`config.mk`:
```
export PLATFORM = asap7
export DESIGN_NAME = vga_timing
export DESIGN_NICKNAME = d
export VERILOG_FILES = /design/src/rtl/vga_timing.sv
export SDC_FILE = /design/constraint.sdc
export NUM_CORES = 1
export LEC_CHECK = 0
export BUFFER_PORTS_ARGS = -buffer_cell BUFx2_ASAP7_75t_R
export CAP_MARGIN = 20
export CORE_MARGIN = 1.2
export CORE_UTILIZATION = 35
export CORNER = BC
export DETAILED_ROUTE_END_ITERATION = 6
export SYNTH_ARGS = -nofsm -noshare
export SYNTH_HDL_FRONTEND = slang
export SYNTH_SLANG_ARGS = --single-unit
```
`constraint.sdc`:
```
# times in ps, capacitances in fF
create_clock -name clk -period 383 [get_ports clk]
set_input_delay 57.45 -clock clk [delete_from_list [all_inputs] [get_ports clk]]
set_output_delay 57.45 -clock clk [all_outputs]
set_load 10 [all_outputs]
```
`src/rtl/vga_timing.sv`:
```
// ---------------------------------------------------------------------------
// vga_timing
//   Raster timing generator for 640x480@60 VGA (defaults), derived from a
//   system clock that is divided down to the pixel rate.
//
//   A pixel-rate enable advances a horizontal/vertical counter pair. Stage 1
//   registers the counters into the coordinates handed to the sprite logic
//   (vgax/vgay) plus the blanking and sync decodes. Stage 2 registers the
//   sprite pixel returned on pixel_in together with the sync decodes, so
//   video, hsync and vsync always leave this block aligned to each other,
//   exactly one pixel period after the coordinates that produced them.
//
// Ports
//   clk       in   1   system clock
//   rst       in   1   asynchronous reset, active-high
//   pixel_in  in   1   sprite pixel, combinational function of vgax/vgay
//   vgax      out  10  current column, 10'h3FF outside the active area
//   vgay      out  9   current row, 9'h1FF outside the active area
//   update    out  1   one-clk pulse per frame at the start of vertical blanking
//   hsync     out  1   horizontal sync, asserted level SYNC_POL
//   vsync     out  1   vertical sync, asserted level SYNC_POL
//   video     out  1   registered pixel, 0 during blanking
//
// Handshake: none. All outputs are plain registered levels; the only
// timing contract is that pixel_in must settle within one pixel period of
// a vgax/vgay change.
// ---------------------------------------------------------------------------
module vga_timing #(
  parameter int   CLK_DIV  = 2,
  parameter int   H_ACTIVE = 640,
  parameter int   H_FP     = 16,
  parameter int   H_SYNC   = 96,
  parameter int   H_BP     = 48,
  parameter int   V_ACTIVE = 480,
  parameter int   V_FP     = 10,
  parameter int   V_SYNC   = 2,
  parameter int   V_BP     = 33,
  parameter logic SYNC_POL = 1'b0
) (
  input  logic       clk,
  input  logic       rst,
  input  logic       pixel_in,
  output logic [9:0] vgax,
  output logic [8:0] vgay,
  output logic       update,
  output logic       hsync,
  output logic       vsync,
  output logic       video
);

  // -------------------------------------------------------------------------
  // Derived constants, all held at the 10-bit counter width so every
  // comparison is an unsigned 10-bit compare.
  // -------------------------------------------------------------------------
  localparam int H_TOTAL = H_ACTIVE + H_FP + H_SYNC + H_BP;
  localparam int V_TOTAL = V_ACTIVE + V_FP + V_SYNC + V_BP;
  localparam int DIV_W   = (CLK_DIV > 1) ? $clog2(CLK_DIV) : 1;

  localparam logic [DIV_W-1:0] DIV_LAST = DIV_W'(CLK_DIV - 1);

  localparam logic [9:0] H_ACT_C  = 10'(H_ACTIVE);
  localparam logic [9:0] H_LAST_C = 10'(H_TOTAL - 1);
  localparam logic [9:0] HS_BEG_C = 10'(H_ACTIVE + H_FP);
  localparam logic [9:0] HS_END_C = 10'(H_ACTIVE + H_FP + H_SYNC);

  localparam logic [9:0] V_ACT_C  = 10'(V_ACTIVE);
  localparam logic [9:0] V_LAST_C = 10'(V_TOTAL - 1);
  localparam logic [9:0] VS_BEG_C = 10'(V_ACTIVE + V_FP);
  localparam logic [9:0] VS_END_C = 10'(V_ACTIVE + V_FP + V_SYNC);

  // -------------------------------------------------------------------------
  // Pixel-rate enable
  // -------------------------------------------------------------------------
  logic [DIV_W-1:0] r_div;
  logic             w_pix_en;

  // With CLK_DIV=1 DIV_LAST is 0 and r_div never leaves 0, so the enable
  // is permanently high.
  assign w_pix_en = (r_div == DIV_LAST);

  always_ff @(posedge clk or posedge rst) begin
    if (rst) begin
      r_div <= '0;
    end else if (w_pix_en) begin
      r_div <= '0;
    end else begin
      r_div <= r_div + 1'b1;
    end
  end

  // -------------------------------------------------------------------------
  // Raster counters
  // -------------------------------------------------------------------------
  logic [9:0] r_h;
  logic [9:0] r_v;
  logic       w_h_wrap;
  logic       w_v_wrap;

  assign w_h_wrap = (r_h == H_LAST_C);
  assign w_v_wrap = (r_v == V_LAST_C);

  always_ff @(posedge clk or posedge rst) begin
    if (rst) begin
      r_h <= '0;
      r_v <= '0;
    end else if (w_pix_en) begin
      if (w_h_wrap) begin
        r_h <= '0;
        r_v <= w_v_wrap ? 10'd0 : (r_v + 10'd1);
      end else begin
        r_h <= r_h + 10'd1;
      end
    end
  end

  // -------------------------------------------------------------------------
  // Stage 1 decodes (combinational from the counters)
  // -------------------------------------------------------------------------
  logic w_h_act;
  logic w_v_act;
  logic w_hs;
  logic w_vs;

  assign w_h_act = (r_h < H_ACT_C);
  assign w_v_act = (r_v < V_ACT_C);
  assign w_hs    = (r_h >= HS_BEG_C) && (r_h < HS_END_C);
  assign w_vs    = (r_v >= VS_BEG_C) && (r_v < VS_END_C);

  // -------------------------------------------------------------------------
  // Stage 1 registers: coordinates presented to the sprite logic
  // -------------------------------------------------------------------------
  logic [9:0] r_vgax;
  logic [8:0] r_vgay;
  logic       r_active_s1;
  logic       r_hs_s1;
  logic       r_vs_s1;

  always_ff @(posedge clk or posedge rst) begin
    if (rst) begin
      r_vgax      <= '0;
      r_vgay      <= '0;
      r_active_s1 <= 1'b0;
      r_hs_s1     <= 1'b0;
      r_vs_s1     <= 1'b0;
    end else if (w_pix_en) begin
      r_vgax      <= w_h_act ? r_h : 10'h3FF;
      r_vgay      <= w_v_act ? r_v[8:0] : 9'h1FF;
      r_active_s1 <= w_h_act && w_v_act;
      r_hs_s1     <= w_hs;
      r_vs_s1     <= w_vs;
    end
  end

  // -------------------------------------------------------------------------
  // Stage 2 registers: pixel and syncs leave together
  // -------------------------------------------------------------------------
  logic r_video;
  logic r_hsync;
  logic r_vsync;

  always_ff @(posedge clk or posedge rst) begin
    if (rst) begin
      r_video <= 1'b0;
      r_hsync <= ~SYNC_POL;
      r_vsync <= ~SYNC_POL;
    end else if (w_pix_en) begin
      // Blanking gate uses the stage-1 flag so a sprite that ignores the
      // 3FF/1FF markers still cannot drive video outside the active area.
      r_video <= r_active_s1 & pixel_in;
      r_hsync <= r_hs_s1 ? SYNC_POL : ~SYNC_POL;
      r_vsync <= r_vs_s1 ? SYNC_POL : ~SYNC_POL;
    end
  end

  // -------------------------------------------------------------------------
  // Frame update pulse
  // -------------------------------------------------------------------------
  // The enable edge that loads stage 1 from (h=0, v=V_ACTIVE) is the edge
  // where vgay moves from the last visible row to 1FF. Registering the
  // decode on that same edge makes update high for exactly the first clk
  // of vertical blanking.
  logic r_update;

  always_ff @(posedge clk or posedge rst) begin
    if (rst) begin
      r_update <= 1'b0;
    end else begin
      r_update <= w_pix_en && (r_h == 10'd0) && (r_v == V_ACT_C);
    end
  end

  // -------------------------------------------------------------------------
  // Outputs
  // -------------------------------------------------------------------------
  assign vgax   = r_vgax;
  assign vgay   = r_vgay;
  assign update = r_update;
  assign hsync  = r_hsync;
  assign vsync  = r_vsync;
  assign video  = r_video;

endmodule

```
Yosys cells after proc, flatten, opt, wreduce, memory -nomap -nowiden

Cells that the tools add are included.

Bits in registers: 47
Bits in latches: 0
RAM bits: 0
Bits in read-only memories: 0
Input port bits: 3
Word-level logic and storage cells: 39
Memories kept: 0

Add/subtract/negate cells: 3
Multipliers: 0
Divide/modulo/power cells: 0
$lt $le $gt $ge: 6
Equal/unequal tests: 3
Shifts and indexed selects: 0
Multiplexer cells: 7
Bitwise operators: 1
Reduce and logical (&&, ||, !) cells: 7

Operator list:

| cell                                                                                  | count |
|---|---|
| 10-bit two-way mux                                                                    | 3 |
| 10-bit by 1-bit adder with 10-bit output (second input constant)                      | 2 |
| 10-bit == test (second input constant)                                                | 2 |
| 10-bit < comparator (second input constant)                                           | 2 |
| 10-bit by 9-bit < comparator with 1-bit output (second input constant)                | 2 |
| 10-bit by 9-bit == test with 1-bit output (second input constant)                     | 1 |
| 10-bit greater-or-equal comparator (second input constant)                            | 1 |
| 10-bit by 9-bit greater-or-equal comparator with 1-bit output (second input constant) | 1 |
| 10-bit zero test                                                                      | 1 |
| 9-bit two-way mux                                                                     | 1 |
| 1-bit logical AND                                                                     | 5 |
| 1-bit two-way mux                                                                     | 3 |
| 2-bit AND reduction                                                                   | 1 |
| 1-bit adder (second input constant)                                                   | 1 |
| 1-bit bitwise AND                                                                     | 1 |

Logic depth before layout (Yosys ltp)

Gate-level depths: netlist of the first run.

Depth after elaboration: 3
Mapped depth: 7
Gate-level depth less buffers: 4

Worst setup path after synthesis of the first run

Ideal clock, no wire load.

Path type: register to register
From: reg r_h[0]
To: reg r_v[7]
Setup time: 14.7 ps
Arrival: 212.3 ps
Data required time: 368.3 ps
Path slack: 156.0 ps
Stages on the path, launching flop included: 6
Path buffers: 1
Clock period less this slack: 227.0 ps
Cell sequence: DFFASRHQNx1 -> OR5x1 -> OR5x1 -> BUFx3 -> OR5x1 -> XOR2x2

Word-level cells in the longest chain between the ends: 2

Ends and longest elaborated chain:

| what                          | RTL line | text |
|---|---|---|
| start, declared               | 94       | `logic [9:0] r_h;` |
| start signal, assigned        | 111      | `r_h <= r_h + 10'd1;` |
| 10-bit == test                | 99       | `assign w_h_wrap = (r_h == H_LAST_C);` |
| 2-bit AND reduction (no line) | --       |  |
| end signal, assigned          | 109      | `r_v <= w_v_wrap ? 10'd0 : (r_v + 10'd1);` |
| end, declared                 | 95       | `logic [9:0] r_v;` |

Every way passes these cells.
A chain may end at the register's enable or synchronous reset.

Final worst setup path of the first run

Ends and elaborated chain as after synthesis.

==> results of run 1 <==
==> where the power goes <==
part / internal, uW / leakage (uW) / total [uW] / switching (uW)
clock network: 24.2 / 0.000359 / 84.8 / 60.6
logic: 1.16 / 0.0115 / 10.1 / 8.97
registers: 114 / 0.00505 / 114 / 0.0557
==> logic make-up (layout without fill, tap and decap cells) <==
family / after synthesis / after routing / share of synthesized area (%)
flops: 47 / 47 / 55.5
simple gates: 52 / 52 / 15.1
other cells: 1 / 47 / 0.136
compound gates: 41 / 41 / 16.3
xor+xnor: 10 / 10 / 5.00
buf+inv: 50 / 73 / 7.99
==> state kept, by name, summed over array words and instances, names as in the netlist <==
name and cells:
vgax 10, r_div 1, r_h 10, r_vs_s1 1, r_active_s1 1, vsync 1, vgay 9, video 1
hsync 1, r_v 10, r_hs_s1 1, update 1
==> per-stage QoR <==
stage / hold slack [ps] / worst slack (ps) / instance area [um^2] / power [uW]
after floorplan: 37.3 / 156 / 34.1 / 126
after global placement: 38.4 / 117 / 37.2 / 127
after detailed placement: 38.8 / 115 / 37.2 / 127
after CTS: 25.9 / 109 / 37.8 / 210
after global routing: 24.5 / 100 / 37.8 / 217
final: 24.2 / 109 / 37.8 / 209
==> layer usage <==
metal / global-route usage, % / routed length [um]
M7: 0 / 0
M6: 0 / 0
M5: 1.73 / 17
M4: 1.54 / 31
M3: 8.94 / 256
M2: 10.7 / 221
==> worst register-to-register path: stages (launching register included) <==
cell and delay [ps]:
DFFASRHQNx1 62, OR5x1 50, OR5x1 78, OR5x1 47
XOR2x2 25
==> cells in the mapped netlist, drive strengths merged <==
cell type and n:
BUF 12, AOI22 17, INV 38, OAI22 1, AO32 2, AO21 5
TIEHI 1, OR2 5, OR5 5, AOI211 1, OAI21 7, OA21 3
XNOR2 1, AO22 1, AND3 6, OR4 4, NAND2 3, AND2 9
OA211 1, XOR2 9, NOR2 5, AND5 1, AO221 1, AOI21 2
AND4 5, OR3 9, DFFASRHQN 47
==> layout make-up <==
type	instances	area, um^2	share of cell area (%)
Timing Repair Buffer	27	2.00	5.29
Multi-Input combinational cell	103	11.7	30.9
Tap cell	68	1.98	5.25
Sequential cell	47	17.8	47.2
Clock inverter	2	0.146	0.386
Inverter	38	1.66	4.40
Clock buffer	6	0.437	1.16
Tie cell	47	2.06	5.44
==> how the worst max path moves through the flow <==
stage	from	endpoint	cells past startpoint
floorplan	r_h[0]	r_v[7]	5
global placement	r_h[0]	r_v[7]	4
detailed placement	r_h[0]	r_v[7]	4
CTS	r_h[0]	r_v[7]	4
global route	r_h[0]	r_v[7]	4
finish	r_h[0]	r_v[7]	4
==> results.toml, run 1 <==
[worst_setup_path]
end_kind = "flop"
critPathBufInv = 0
worstSetupPathType = "flop to flop"
rrSetupSlack_ps = 109
reg2reg_to = "r_v[7]"
crit_family = "simple AND/OR/NAND/NOR gates"
slowest_delay_ps = 77
reg2reg_from = "r_h[0]"
crit_top_cell = "OR5x1"
cp-start-kind = "flop"
crit_chain = "OR5x1, OR5x1, OR5x1, XOR2x2"
cp_slowest_cell = "OR5x1"
r2r.worst_path.cells = 4
cp_data_arrival_time_ps = 304
crit_fanout = 16
cp.required_ps = 413

[routing]
drt_iter0_drc = 37
drt_wl_total_um = 526
firstDrtPassIters = 3
avgViaCountPerCell = 5.72
wl_per_cell_um = 1.56
final_antenna_net_count = 0
dr_total_vias = 1934
drc = 0

[clocking]
clk_path_buf_depth = 2
cts_setup_buffers = 0
cts.sinks = 47
htree_levels = 2
cts_resized = 0
clk_transition_reported_paths_ps = 32
cts_root_buffer = "BUFx2"
clk_latency_ps = 41
cts_hold_buf = 0
tritoncts = "built"
cts_buffers = 5

[timing]
rsz0062_at_grt = "false"
tightest_slew_ps = 105
setup_viol = 0
finalSetupTns_ps = 0
max_freq_ghz = 3.65
relSlewSlack_pct = 67.2
period_needed_ps = 274
hold_violations = 0
clock_skew_ps = 3.69
fin_crit_sh_pct = 71.6
slew_viol_final = 0

[synth]
synth.top_cell.area_share_pct = 55.5
syn_avg_cell_area_um2 = 0.160
synthTopCellsByArea = "DFFASRHQNx1 (55%), AOI22x1 (7.7%), INVx1 (5.2%)"
synthesis.area_um2 = 32.1
ys_ff_latch = 47
seq_area_frac_synth_pct = 55.5
synthCells = 201
yosys.cell_types.count = 28
synth.largest_area_cell = "DFFASRHQNx1"
ys.warnings.count = 1

[global_route]
grtUsageTotal_pct = 4.68
grt_max_degree = 36
grt_pass1_wl_um = 899
grt-ovfl-total = 0
grt_pass1_vias = 1803

[die]
die_h_um = 12.0
num_rows = 34
initial_core_util_pct = 36.8
ios = 26
coreArea_um2 = 87.2
dieArea_um2 = 143
fp.dieW_um = 12.0

[layout]
syn_to_final_growth_pct = 17.7
final_core_util_pct = 43.3
final_cell_mix = "DFFASRHQNx1 (47), TIEHIx1 (47), INVx1 (38)"
diodes = 0
stdcell_count = 338
fillCellCount = 442
drive_gt1_share_pct = 23.3
finalNetCount = 272

[power_and_ir_drop]
p_per_area_mw_per_mm2 = 5520
peakVddDrop_mv = 1.69
p_leak_uw = 0.0169

[placed_design]
dpl.cell_count = 330
hpwlAfterDp_um = 384
io_buffers = 25
place.gp.congestion = 0.527

[flow_run]
cap_violations = 0

[outcome]
status = "finished, final reports clean"

[hold_path]
worstHoldPathType = "input pin to asynchronous set/reset pin"
No activity file was read; power rests on OpenSTA's default activity.
==> inputs of run 2 (changes only) <==
--- a/config.mk
+++ b/config.mk
@@ -5,6 +5,7 @@
 export SDC_FILE = /design/constraint.sdc
 export NUM_CORES = 1
 export LEC_CHECK = 0
+export ABC_AREA = 1
 export BUFFER_PORTS_ARGS = -buffer_cell BUFx2_ASAP7_75t_R
 export CAP_MARGIN = 20
 export CORE_MARGIN = 1.2
==> constraint.sdc (replaced) <==
# times in ps, capacitances in fF
create_clock -name clk -period 270 [get_ports clk]
set_input_delay 40.5 -clock clk [delete_from_list [all_inputs] [get_ports clk]]
set_output_delay 40.5 -clock clk [all_outputs]
set_load 10 [all_outputs]
==> results.toml, run 2 <==
[outcome]
status = "finished, final reports clean"

[die]
num_rows = 37
coreArea_um2 = 102
fp.dieW_um = 12.7
die_h_um = 12.7
initial_core_util_pct = 36.4
dieArea_um2 = 162
ios = 26

[power_and_ir_drop]
power.switching_uw = 89.9
intPower_uw = 193
p_leak_uw = 0.0204
p_per_area_mw_per_mm2 = 6580
peakVddDrop_mv = 2.39
clockPowerShare_pct = 37.7
swShare_pct = 31.8
comb_power_share_pct = 5.4
p_seq_share_pct = 56.9

[clocking]
cts_root_buffer = "BUFx2"
cts_buffers = 5
cts.sinks = 47
htree_levels = 2
tritoncts = "built"
clk_path_buf_depth = 2
clk_latency_ps = 41
clk_transition_reported_paths_ps = 27
cts_resized = 0
cts_setup_buffers = 0
cts_hold_buf = 0

[worst_setup_path]
end_kind = "flop"
crit_chain = "NOR2x2, NAND2x2, NOR2x2, NAND2x2, NOR2x2, XOR2x2"
cp_data_arrival_time_ps = 225
slowest_delay_ps = 62
cp.required_ps = 298
worstSetupPathType = "flop to flop"
rrSetupSlack_ps = 73
crit_top_cell = "NOR2x2"
cp-start-kind = "flop"
cp_slowest_cell = "DFFASRHQNx1"
crit_fanout = 5
r2r.worst_path.cells = 6

[timing]
tightest_slew_ps = 135
fin_crit_sh_pct = 73.1
hold_violations = 0
slew_viol_final = 0
period_needed_ps = 197
max_freq_ghz = 5.07
clock_skew_ps = 3.58
finalSetupTns_ps = 0
timing.hold.ws_ps = 20.1
rsz0062_at_grt = "false"
relSlewSlack_pct = 57.9
setup_viol = 0

[routing]
drc = 0
wl_m2_um = 277
final_antenna_net_count = 0
drt_wl_total_um = 651
firstDrtPassIters = 3
dr_total_vias = 2244
m3_length_um = 315
dr_wl_m4_um = 37
dr.max_layer_used = "M5"
avgViaCountPerCell = 5.75
wl_per_cell_um = 1.67
drt_iter0_drc = 24

[synth]
synthCells = 248
synth_commonest_cells = "DFFASRHQNx1 (47), INVx1 (45), NAND2x1 (21)"
ys.warnings.count = 1
synth.top_cell.area_share_pct = 47.7
synth.largest_area_cell = "DFFASRHQNx1"
ys_ff_latch = 47
post-synth-top-count-cell = "DFFASRHQNx1"
synthTopCellsByArea = "DFFASRHQNx1 (48%), AOI22x1 (5.9%), INVx1 (5.3%)"
async_flop_share_pct = 100
syn_avg_cell_area_um2 = 0.151
synthFlopType = "DFFASRHQNx1"
seq_area_frac_synth_pct = 47.7
synthesis.area_um2 = 37.3
yosys.cell_types.count = 32

[layout]
syn_to_final_growth_pct = 15.2
multi_input_area_um2 = 16.3
final_cell_mix = "DFFASRHQNx1 (47), TIEHIx1 (47), INVx1 (45)"
regArea_um2 = 17.8
finalNetCount = 320
diodes = 0
final_cell_area_um2 = 43.0
drive_gt1_share_pct = 23.1
fillCellCount = 532

[hold_path]
holdPathStages = 3
worstHoldPathType = "input pin to flop"

[global_route]
grt_pass1_wl_um = 1100
grt_max_degree = 37
grtUsageTotal_pct = 5.22
grt-ovfl-total = 0
grt_pass1_vias = 2201

[flow_run]
cap_violations = 0

[placed_design]
place.gp.congestion = 0.540
hpwlAfterDp_um = 498
io_buffers = 25
place_area_um2 = 42.6
-- run 2: cell types whose count changed in the layout (fill, tap and decap cells not counted), moves of 3 or more --
cell / change
NOR2x1: +15
NOR2x2: +7
INVx1: +7
NAND2x1: +18
NAND2x2: +4
NAND3x1: +3
OR5x1: -4
AOI21x1: +5
NOR3x1: +5
AO21x1: +5
OR2x2: -5
OR3x1: -7
AND4x1: -5
OR4x1: -3
-- run 2: path summary, 6_finish.rpt --
| path | from | end |
|---|---|---|
| setup / recovery | r_h[1] | r_v[4] |
| hold / removal | pixel_in | video |
| setup reg to reg | r_h[1] | r_v[4] |
| hold reg to reg | r_vs_s1 | r_vs_s1 |
| max in group asynchronous | rst | r_v[4] |
| min in group asynchronous | rst | r_v[9] |
-- run 2: cell type report --
| class | count | share of cell area (%) |
|---|---|---|
| multi-input cells | 141 | 37.9 |
| repair buffers | 28 | 4.98 |
| inverters | 47 | 4.85 |
| tie cells | 47 | 4.78 |
| clock buffers | 6 | 1.02 |
| flip-flops and latches | 47 | 41.4 |
| well taps | 74 | 5.02 |
-- run 2: worst max-delay path: cells and delay by family, from the launching register on --
| kind | cells | cell delay, ps |
|---|---|---|
| and+or+nand+nor | 5 | 95 |
| DFF | 1 | 62 |
| xor gates and xnor gates | 1 | 25 |
-- run 2: power by group through the flow --
| stage | registers (uW) | logic, uW | clock network (uW) |
|---|---|---|---|
| 5_1_grt | 161 | 16.7 | 118 |
| 6_report | 161 | 15.3 | 107 |
| 3_3_place_gp | 166 | 15.2 | 0 |
| 2_1_floorplan | 167 | 12.0 | 0 |
| 3_5_place_dp | 166 | 15.3 | 0 |
| 4_1_cts | 161 | 15.3 | 110 |
-- run 2: per-layer routing --
metal  up-vias  GRT usage (%)
M1         868              -
M2        1272           12.3
M3          87           10.1
M4          17           1.39
M5           0           1.78
M6           0              0
M7           -              0
-- run 2: kinds of logic (layout without fill, tap and decap cells) --
| logic type | Yosys count | after routing | synth area share (%) |
|---|---|---|---|
| buffers and inverters | 59 | 81 | 8.51 |
| AND/OR/NAND/NOR | 82 | 82 | 23.9 |
| other | 1 | 47 | 0.117 |
| AO/OA/AOI/OAI | 50 | 50 | 15.9 |
| XOR/XNOR | 9 | 9 | 3.87 |
| flip-flops | 47 | 47 | 47.7 |
-- run 2: metrics by stage --
| stage | util (%) | cells | power [uW] | worst slack [ps] |
|---|---|---|---|---|
| 2_1_floorplan | - | 294 | 179 | 87.3 |
| 3_3_place_gp | 41.5 | 384 | 182 | 80.1 |
| 3_5_place_dp | 41.5 | 384 | 182 | 77.8 |
| 4_1_cts | 41.9 | 390 | 287 | 73.6 |
| 5_1_grt | 41.9 | 390 | 295 | 64.9 |
| 6_report | 41.9 | 390 | 283 | 72.7 |
==> inputs of run 3 (changes only) <==
==> constraint.sdc (replaced) <==
# times in ps, capacitances in fF
create_clock -name clk -period 180 [get_ports clk]
set_input_delay 27 -clock clk [delete_from_list [all_inputs] [get_ports clk]]
set_output_delay 27 -clock clk [all_outputs]
set_load 10 [all_outputs]
==> results.toml, run 3 (synthesis gave the netlist of run 2 again) <==
[worst_setup_path]
crit_fanout = 5
crit_chain = "NOR2x1, NAND2x1, NOR3x2, NAND3x1, XOR2x2"
cp_data_arrival_time_ps = 206
end_kind = "flop"
critPathLaunch = "r_div"
cp_slowest_cell = "DFFASRHQNx1"
critPathBufInv = 0
reg2reg_to = "r_v[8]"
rrSetupSlack_ps = 3
cp-endpoint = "r_v[8]"
cp.required_ps = 208
r2r.worst_path.cells = 5
worstSetupPathType = "flop to flop"
reg2reg_from = "r_div"
cp-start-kind = "flop"
slowest_delay_ps = 58
cp.depth = 5
crit_family = "simple AND/OR/NAND/NOR gates"

[hold_path]
worstHoldPathType = "input pin to flop"

[layout]
drive_gt1_share_pct = 30.6
diodes = 0
final_cell_mix = "DFFASRHQNx1 (47), TIEHIx1 (47), INVx1 (45)"
finalNetCount = 352
final_cell_area_um2 = 46.1
syn_to_final_growth_pct = 23.5

[placed_design]
place_area_um2 = 44.7
place.gp.congestion = 0.552
io_buffers = 25
hpwlAfterDp_um = 512

[routing]
m3_length_um = 309
wl_per_cell_um = 1.54
dr_total_vias = 2368
drt_iter0_drc = 50
firstDrtPassIters = 2
final_antenna_net_count = 0
wl_m2_um = 288
drc = 0
dr_wl_m4_um = 38
drt_wl_total_um = 651
avgViaCountPerCell = 5.58

[die]
dieArea_um2 = 162
num_rows = 37
coreArea_um2 = 102
ios = 26
initial_core_util_pct = 36.4
fp.dieW_um = 12.7
die_h_um = 12.7

[power_and_ir_drop]
p_leak_uw = 0.0251
p_seq_share_pct = 50.7
peakVddDrop_mv = 4.04
comb_power_share_pct = 5.0
clockPowerShare_pct = 44.4
p_per_area_mw_per_mm2 = 10300
intPower_uw = 335
swShare_pct = 29.8
power.switching_uw = 142

[clocking]
clk_path_buf_depth = 2
tritoncts = "built"
clk_latency_ps = 42
cts_root_buffer = "BUFx2"
htree_levels = 2
cts.sinks = 47
cts_buffers = 5
clk_transition_reported_paths_ps = 31

[timing]
max_freq_ghz = 5.63
period_needed_ps = 177
slew_viol_final = 0
hold_violations = 0
fin_crit_sh_pct = 98.6
clock_skew_ps = 4.90
relSlewSlack_pct = 78.2
timing.hold.ws_ps = 4.62
tightest_slew_ps = 69.7
setup_viol = 0

[global_route]
grt_pass1_wl_um = 1080
grt_max_degree = 29
grtUsageTotal_pct = 5.11
grt-ovfl-total = 0
grt_pass1_vias = 2213

[outcome]
status = "finished, final reports clean"

[flow_run]
cap_violations = 0
## run 3: repair_timing
action | CTS | global route
hold endpoints to repair | 6 | 0
setup buffers | 0 | 6
setup endpoints to repair | 0 | 10
hold buffers | 1 | 0
resized for setup | 0 | 1
## run 3: area by class of cell
class	count	area (um^2)
fillers	538	56.4
flip-flops and latches	47	17.8
multi-input cells	141	16.3
repair buffers	60	4.96
well taps	74	2.16
inverters	47	2.08
tie cells	47	2.06
clock buffers	8	0.744
## run 3: per-layer routing
metal | GRT usage, % | vias up | part of all wire, %
M7 | 0 | - | 0
M1 | - | 934 | -
M2 | 12.2 | 1342 | 44
M6 | 0 | 0 | 0
M5 | 1.38 | 0 | 2.2
M3 | 9.81 | 74 | 47
M4 | 1.58 | 18 | 5.8
## run 3: worst reg2reg max path: cells and delay by family, from the launching register on
family	cells	stage delay (ps)
xor+xnor	1	26
flops	1	58
simple gates	4	79
## run 3: through the flow
stage / TNS (ps) / instances / util, % / setup slack (ps) / power [uW]
global route: -1.83 / 424 / 45.0 / -1.61 / 494
CTS: 0 / 418 / 44.5 / 0.643 / 482
global placement: 0 / 409 / 43.7 / 5.95 / 273
floorplan: -0.540 / 294 / - / -0.540 / 268
detailed placement: 0 / 409 / 43.7 / 3.72 / 273
finish: 0 / 424 / 45.0 / 2.51 / 477
## run 3: worst min-delay path by stage
stage | startpoint | end | slack (ps) | cells after the start
5_1_grt | pixel_in | video | 1 | 3
3_3_place_gp | vgax[0] | vgax[0] | 39 | 1
3_5_place_dp | r_vs_s1 | r_vs_s1 | 38 | 1
6_report | pixel_in | video | 5 | 3
4_1_cts | pixel_in | video | 3 | 3
2_1_floorplan | r_div | r_div | 32 | 0
## run 3: power groups by stage
stage               Combinational, uW  Clock, uW  Sequential (uW)
detailed placement               23.2          0              250
global placement                 23.3          0              250
finish                           23.6        212              242
CTS                              23.7        217              242
floorplan                        18.0          0              250
global route                     25.8        227              242
